==> src/rtl/opendap_sw_dp_regs.sv <==
// SW-DP register file and AP access launcher behind the serial link layer.
// Define OPENDAP_DP_PWRUP_SYNC_EN to pass the power-up acks through 2-flop synchronisers.
module opendap_sw_dp_regs #(
  parameter logic [31:0] DPIDR  = 32'h4ba02477,
  parameter logic [31:0] DLPIDR = 32'h00000001
) (
  input  logic        swclk,
  input  logic        rst_n,
  input  logic [1:0]  bus_addr,
  input  logic        bus_ap_ndp,
  input  logic        bus_r_nw,
  input  logic [31:0] bus_wdata,
  input  logic        bus_wen,
  input  logic        bus_ren,
  output logic [31:0] bus_rdata,
  input  logic [31:0] targetid,
  input  logic        dp_set_wdataerr,
  input  logic        dp_set_stickyorun,
  output logic        dp_orundetect,
  output logic        dp_any_sticky_err,
  output logic        dp_acc_protocol_err,
  output logic        ap_rdy,
  output logic        ap_req,
  output logic        ap_wen,
  output logic [7:0]  ap_sel,
  output logic [5:0]  ap_addr,
  output logic [31:0] ap_wdata,
  input  logic [31:0] ap_rdata,
  input  logic        ap_ack,
  input  logic        ap_err,
  output logic        ap_abort,
  output logic        cdbgpwrupreq,
  output logic        csyspwrupreq,
  input  logic        cdbgpwrupack,
  input  logic        csyspwrupack
);

  logic [7:0]  apsel_q, apsel_d;
  logic [3:0]  apbanksel_q, apbanksel_d;
  logic [3:0]  dpbanksel_q, dpbanksel_d;
  logic        orundetect_q, orundetect_d;
  logic        stickyorun_q, stickyorun_d;
  logic        stickycmp_q, stickycmp_d;
  logic        stickyerr_q, stickyerr_d;
  logic        wdataerr_q, wdataerr_d;
  logic        cdbgreq_q, cdbgreq_d;
  logic        csysreq_q, csysreq_d;
  logic [31:0] rdbuff_q, rdbuff_d;
  logic [31:0] bus_rdata_q, bus_rdata_d;
  logic        ap_req_q, ap_req_d;
  logic        ap_wen_q, ap_wen_d;
  logic [7:0]  ap_sel_q, ap_sel_d;
  logic [5:0]  ap_addr_q, ap_addr_d;
  logic [31:0] ap_wdata_q, ap_wdata_d;
  logic        ap_abort_q, ap_abort_d;

  logic        cdbg_ack, csys_ack;
  logic        dp_rd, dp_wr, ap_rd, ap_wr, abort_wr, ack_ok;
  logic [31:0] ctrl_stat;

`ifdef OPENDAP_DP_PWRUP_SYNC_EN
  logic [1:0] cdbg_sync_q, cdbg_sync_d;
  logic [1:0] csys_sync_q, csys_sync_d;

  always_comb begin
    cdbg_sync_d = {cdbg_sync_q[0], cdbgpwrupack};
    csys_sync_d = {csys_sync_q[0], csyspwrupack};
  end

  always_ff @(posedge swclk or negedge rst_n) begin
    if (!rst_n) begin
      cdbg_sync_q <= 2'b00;
      csys_sync_q <= 2'b00;
    end else begin
      cdbg_sync_q <= cdbg_sync_d;
      csys_sync_q <= csys_sync_d;
    end
  end

  assign cdbg_ack = cdbg_sync_q[1];
  assign csys_ack = csys_sync_q[1];
`else
  assign cdbg_ack = cdbgpwrupack;
  assign csys_ack = csyspwrupack;
`endif

  assign ctrl_stat = {csys_ack, csysreq_q, cdbg_ack, cdbgreq_q, 20'h0,
                      wdataerr_q, 1'b0, stickyerr_q, stickycmp_q, 2'b00,
                      stickyorun_q, orundetect_q};

  // Illegal DP bank select is a pure decode of the access and SELECT.
  assign dp_acc_protocol_err = bus_ren & ~bus_ap_ndp & (bus_addr == 2'd1) &
                               (dpbanksel_q > 4'd4);

  always_comb begin
    dp_rd    = bus_ren & bus_r_nw & ~bus_ap_ndp;
    dp_wr    = bus_wen & ~bus_ap_ndp;
    ap_rd    = bus_ren & bus_r_nw & bus_ap_ndp;
    ap_wr    = bus_wen & bus_ap_ndp;
    abort_wr = dp_wr & (bus_addr == 2'd0);
    ap_abort_d = abort_wr & bus_wdata[0];
    // An ack landing in the same cycle as DAPABORT belongs to the aborted transfer.
    ack_ok   = ap_req_q & ap_ack & ~ap_abort_d;

    apsel_d      = apsel_q;
    apbanksel_d  = apbanksel_q;
    dpbanksel_d  = dpbanksel_q;
    orundetect_d = orundetect_q;
    cdbgreq_d    = cdbgreq_q;
    csysreq_d    = csysreq_q;
    rdbuff_d     = rdbuff_q;
    bus_rdata_d  = bus_rdata_q;
    ap_req_d     = ap_req_q;
    ap_wen_d     = ap_wen_q;
    ap_sel_d     = ap_sel_q;
    ap_addr_d    = ap_addr_q;
    ap_wdata_d   = ap_wdata_q;

    // Set has priority over an ABORT clear in the same cycle.
    stickycmp_d  = stickycmp_q & ~(abort_wr & bus_wdata[1]);
    stickyerr_d  = (stickyerr_q & ~(abort_wr & bus_wdata[2])) | (ack_ok & ap_err);
    wdataerr_d   = (wdataerr_q & ~(abort_wr & bus_wdata[3])) | dp_set_wdataerr;
    stickyorun_d = (stickyorun_q & ~(abort_wr & bus_wdata[4])) | dp_set_stickyorun;

    if (dp_wr && bus_addr == 2'd1 && dpbanksel_q == 4'd0) begin
      orundetect_d = bus_wdata[0];
      cdbgreq_d    = bus_wdata[28];
      csysreq_d    = bus_wdata[30];
    end
    if (dp_wr && bus_addr == 2'd2) begin
      apsel_d     = bus_wdata[31:24];
      apbanksel_d = bus_wdata[7:4];
      dpbanksel_d = bus_wdata[3:0];
    end

    if (dp_rd) begin
      case (bus_addr)
        2'd0: bus_rdata_d = DPIDR;
        2'd1: begin
          case (dpbanksel_q)
            4'd0:    bus_rdata_d = ctrl_stat;
            4'd2:    bus_rdata_d = targetid;
            4'd3:    bus_rdata_d = DLPIDR;
            4'd4:    bus_rdata_d = 32'h00000001;
            default: bus_rdata_d = 32'h0;
          endcase
        end
        2'd3:    bus_rdata_d = rdbuff_q;
        default: bus_rdata_d = bus_rdata_q;
      endcase
    end else if (ap_rd) begin
      bus_rdata_d = rdbuff_q;
    end

    if (ack_ok) begin
      ap_req_d = 1'b0;
      if (!ap_wen_q) rdbuff_d = ap_rdata;
    end
    if (ap_rd || ap_wr) begin
      ap_req_d   = 1'b1;
      ap_wen_d   = ap_wr;
      ap_sel_d   = apsel_q;
      ap_addr_d  = {apbanksel_q, bus_addr};
      ap_wdata_d = bus_wdata;
    end
    if (ap_abort_d) ap_req_d = 1'b0;
  end

  always_ff @(posedge swclk or negedge rst_n) begin
    if (!rst_n) begin
      apsel_q      <= '0;
      apbanksel_q  <= '0;
      dpbanksel_q  <= '0;
      orundetect_q <= 1'b0;
      stickyorun_q <= 1'b0;
      stickycmp_q  <= 1'b0;
      stickyerr_q  <= 1'b0;
      wdataerr_q   <= 1'b0;
      cdbgreq_q    <= 1'b0;
      csysreq_q    <= 1'b0;
      rdbuff_q     <= '0;
      bus_rdata_q  <= '0;
      ap_req_q     <= 1'b0;
      ap_wen_q     <= 1'b0;
      ap_sel_q     <= '0;
      ap_addr_q    <= '0;
      ap_wdata_q   <= '0;
      ap_abort_q   <= 1'b0;
    end else begin
      apsel_q      <= apsel_d;
      apbanksel_q  <= apbanksel_d;
      dpbanksel_q  <= dpbanksel_d;
      orundetect_q <= orundetect_d;
      stickyorun_q <= stickyorun_d;
      stickycmp_q  <= stickycmp_d;
      stickyerr_q  <= stickyerr_d;
      wdataerr_q   <= wdataerr_d;
      cdbgreq_q    <= cdbgreq_d;
      csysreq_q    <= csysreq_d;
      rdbuff_q     <= rdbuff_d;
      bus_rdata_q  <= bus_rdata_d;
      ap_req_q     <= ap_req_d;
      ap_wen_q     <= ap_wen_d;
      ap_sel_q     <= ap_sel_d;
      ap_addr_q    <= ap_addr_d;
      ap_wdata_q   <= ap_wdata_d;
      ap_abort_q   <= ap_abort_d;
    end
  end

  assign bus_rdata         = bus_rdata_q;
  assign dp_orundetect     = orundetect_q;
  assign dp_any_sticky_err = stickyorun_q | stickycmp_q | stickyerr_q | wdataerr_q;
  assign ap_rdy            = ~ap_req_q;
  assign ap_req            = ap_req_q;
  assign ap_wen            = ap_wen_q;
  assign ap_sel            = ap_sel_q;
  assign ap_addr           = ap_addr_q;
  assign ap_wdata          = ap_wdata_q;
  assign ap_abort          = ap_abort_q;
  assign cdbgpwrupreq      = cdbgreq_q;
  assign csyspwrupreq      = csysreq_q;

endmodule

==> config.mk <==
export PLATFORM = asap7
export DESIGN_NAME = opendap_sw_dp_regs
export DESIGN_NICKNAME = d
export VERILOG_FILES = /design/src/rtl/opendap_sw_dp_regs.sv
export SDC_FILE = /design/constraint.sdc
export NUM_CORES = 1
export LEC_CHECK = 0
export BUFFER_PORTS_ARGS = -buffer_cell BUFx2_ASAP7_75t_R
export CORE_MARGIN = 1.2
export CORE_UTILIZATION = 31
export CORNER = TC
export CTS_CLUSTER_SIZE = 28
export DETAILED_ROUTE_END_ITERATION = 8
export PLACE_DENSITY = 0.55
export RECOVER_POWER = 100
export SYNTH_ARGS = -nofsm -noshare
export SYNTH_HDL_FRONTEND = slang
export SYNTH_SLANG_ARGS = --single-unit
export TNS_END_PERCENT = 1
==> constraint.sdc <==
# times in ps, capacitances in fF
create_clock -name swclk -period 357 [get_ports swclk]
set_clock_uncertainty 15 [all_clocks]
set_input_delay 71.4 -clock swclk [delete_from_list [all_inputs] [get_ports swclk]]
set_output_delay 71.4 -clock swclk [all_outputs]
set_load 3 [all_outputs]
==> flow_summary_export.csv <==
group,metric,value,unit
synthesis,synth_area_per_cell,0.150,µm²
synthesis,synth_seq_cells,136,
grt,gr-total-overflow,0,
worst_setup_path,critPathArrivalTime,394,ps
finish,nFillCells,1591,
finish,area_growth_syn_to_layout,30.4,%
routing,drc,0,
cts,clk_latency,83,ps
timing,max_freq,2900,MHz
finish,nNetsFinal,1090,
routing,vias_per_cell,6.46,
worst_setup_path,r2r_setup_slack,12,ps
timing,min_period,345,ps
worst_setup_path,end_kind,"flip-flop",
finish,utilization,41.0,%
synthesis,seq_area_frac_synth,54.6,%
synthesis,yosysUniqueCellTypes,37,
timing,slew_viol_final,94,
worst_setup_path,crit_slowest_cell,"AND5x1",
worst_setup_path,crit_type,"reg -> reg",
floorplanning,rows,64,
finish,multi_input_area,33.4,µm²
worst_setup_path,crit_buf_inv,1,
worst_setup_path,critPathMaxFanout,16,
synthesis,syn_area,94.4,µm²
grt,grt_first_pass_wirelength,3720,µm
routing,ant_nets,0,
grt,grt_pass1_vias,6688,
cts,htree_num_levels,4,
outcome,violations,"max-slew violations",
cts,clockBufferDepth,2,
placement,port_buffers,196,
routing,routed_wl,2500,µm
routing,dr.pass1.iters,4,
finish,n_antenna_cell,0,
cts,clk_pin_slew,15,ps
cts,cts_resized,0,
synthesis,synth_cells,628,
finish,drive_gt1_share,41.3,%
floorplanning,io_pins,197,
outcome,status,"finished, violations left",
cts,cts_root_buf,"BUFx4",
cts,numCtsBuffers,17,
cts,clkSinkCount,136,
routing,wl_per_cell,2.23,µm
placement,place_congestion,0.530,
timing,setup_viol,0,
timing,timing.max_slew.rel_slack,-42.5,%
floorplanning,die_w,19.8,µm
timing,tns,0,ps
routing,drtIter0Drc,187,
synthesis,async_flop_share,100,%
timing,hold_viol,0,
worst_setup_path,max_stage_delay,94,ps
power,pwr_density_cell,11700,nW/µm²
worst_setup_path,critPathRequiredTime,406,ps
placement,hpwl,1840,µm
timing,grt_setup_unrepaired,"false",
job,maxCapViolations,0,
floorplanning,die_h,19.8,µm
power,ir_drop,3.17,mV
floorplanning,initial_core_util,31.4,%
finish,regArea,51.6,µm²
worst_setup_path,cp-start-kind,"flip-flop",
grt,grt.total_usage,7.69,%
floorplanning,die-area,394,µm²
power,leakage,82.7,nW
grt,grt_max_degree,94,
synthesis,yosysWarnings,1,
synthesis,synth_flop_cell,"DFFASRHQNx1",
cts,cts_tree,"built",
floorplanning,coreArea,300,µm²
worst_setup_path,cp_cell_sequence,"BUFx2 > AND3x1 > AND5x1 > AO221x1 > OA21x2",
worst_setup_path,cp_top_family,"simple AND/OR/NAND/NOR gates",
hold_path,hp-class,"in -> reg",
timing,max_slew.worst_pin.slew,456,ps
routing,vias,7245,
timing,period_share,96.5,%
[synth_stat cells, types with 2 or more instances]
library cell / n / area, µm²
OA21x2: 77 / 7.86
AND2x2: 39 / 3.41
BUFx2: 25 / 1.82
OA211x2: 6 / 0.700
AO222x2: 9 / 1.57
NAND2x1: 37 / 3.24
OR2x2: 4 / 0.350
DFFASRHQNx1: 136 / 51.6
AOI22x1: 2 / 0.292
OR3x1: 8 / 0.700
AND3x1: 6 / 0.525
NOR2x1: 5 / 0.437
OAI22x1: 4 / 0.583
AOI21x1: 4 / 0.467
AO221x1: 14 / 2.04
OR4x1: 34 / 3.47
AOI211x1: 2 / 0.350
OAI21x1: 2 / 0.233
AO21x1: 58 / 5.07
BUFx3: 5 / 0.437
AND4x1: 3 / 0.306
BUFx4f: 4 / 0.467
INVx1: 125 / 5.47
OA22x2: 2 / 0.292
BUFx6f: 5 / 0.729
[per-stage QoR]
stage | area, µm² | hold WS (ps) | total power [mW] | setup WS, ps | instances
global route | 123 | 0.107 | 1.50 | 5.38 | 1121
floorplan | 100 | 35.2 | 0.878 | 84.9 | 763
finish | 123 | 2.86 | 1.44 | 12.5 | 1121
CTS | 124 | 0.653 | 1.46 | 16.3 | 1117
detailed placement | 117 | 42.5 | 1.00 | 25.9 | 1064
global placement | 117 | 41.9 | 1.00 | 29.3 | 1064
[report_power, final]
group | total, mW | switching (mW) | internal (mW)
Sequential | 0.584 | 0.0443 | 0.540
Combinational | 0.410 | 0.215 | 0.195
Clock | 0.450 | 0.214 | 0.236
Total | 1.44 | 0.474 | 0.971
[final timing paths]
| check | cells past startpoint | startpoint | end |
|---|---|---|---|
| max | 5 | dpbanksel_q[2]$_DFFE_PN0P_ | bus_rdata[17]$_DFFE_PN0P_ |
| min | 3 | ap_ack | ap_req$_DFFE_PN0P_ |
| max reg2reg | 5 | dpbanksel_q[2]$_DFFE_PN0P_ | bus_rdata[17]$_DFFE_PN0P_ |
| min reg2reg | 1 | bus_rdata[1]$_DFFE_PN0P_ | bus_rdata[1]$_DFFE_PN0P_ |
| max in group asynchronous | 3 | rst_n | ap_wdata[2]$_DFFE_PN0P_ |
| min in group asynchronous | 3 | rst_n | bus_rdata[9]$_DFFE_PN0P_ |
[logic make-up (layout without fill, tap and decap cells)]
group                  Yosys count  count (layout)  synth area share, %
buffers and inverters          165             395                 9.52
other                            1             136               0.0463
and+or+nand+nor                143             143                 14.6
AOI/OAI and AO/OA              183             183                 21.2
DFF                            136             136                 54.6
[layer usage]
metal	track usage [%]	vias up	wire [µm]
M1	-	2652	-
M7	0	-	0
M5	2.23	0	88
M2	17.4	4028	967
M6	0	0	0
M4	3.76	79	320
M3	14.5	486	1130
[layout by cell type, fill, tap and decap left out, types with 2 or more instances in the layout]
| cell type | netlist | routed |
|---|---|---|
| AOI22x1 | 2 | 2 |
| NAND2x1 | 37 | 37 |
| BUFx10 | 0 | 16 |
| CKINVDCx5p33 | 0 | 2 |
| AOI21x1 | 4 | 4 |
| AO21x1 | 58 | 58 |
| OR3x1 | 8 | 8 |
| AOI211x1 | 2 | 2 |
| AND5x1 | 1 | 2 |
| OAI22x1 | 4 | 4 |
| OA21x2 | 77 | 77 |
| AO222x2 | 9 | 9 |
| INVx1 | 125 | 126 |
| NOR2x1 | 5 | 5 |
| AND2x2 | 39 | 39 |
| TIEHIx1 | 1 | 136 |
| INVx4 | 0 | 6 |
| OR4x1 | 34 | 34 |
| AND4x1 | 3 | 3 |
| BUFx3 | 5 | 6 |
| BUFx8 | 0 | 2 |
| OA22x2 | 2 | 2 |
| OA211x2 | 6 | 6 |
| DFFASRHQNx1 | 136 | 136 |
| OAI21x1 | 2 | 2 |
| AO221x1 | 14 | 14 |
| BUFx4 | 0 | 2 |
| OR2x2 | 4 | 4 |
| BUFx2 | 25 | 229 |
| INVx6 | 0 | 4 |
| AND3x1 | 6 | 7 |
[what timing repair did]
action	in CTS	in global routing
setup buffers	3	0
endpoints found under the hold margin	26	4
hold buffers	18	4
endpoints found under the setup margin	1	0
[sequential cells by signal, summed over array words and instances (netlist names), 4 cells and up]
| name | cells |
|---|---|
| ap_addr | 6 |
| ap_sel | 8 |
| ap_wdata | 32 |
| apbanksel_q | 4 |
| apsel_q | 8 |
| bus_rdata | 32 |
| dpbanksel_q | 4 |
| rdbuff_q | 32 |
[tightest hold or removal path: cells and delay by family]
family | cells | cell delay (ps)
buffers and inverters | 1 | 18
and+or+nand+nor | 2 | 24
[cell type report]
class	instances	share of cell area, %
Clock buffer	19	3.02
Sequential cell	136	41.9
Multi-Input combinational cell	326	27.1
Tie cell	136	4.83
Clock inverter	13	1.45
Tap cell	128	3.03
Timing Repair Buffer	237	14.2
Inverter	126	4.48
(Power assumes the default switching activity.)
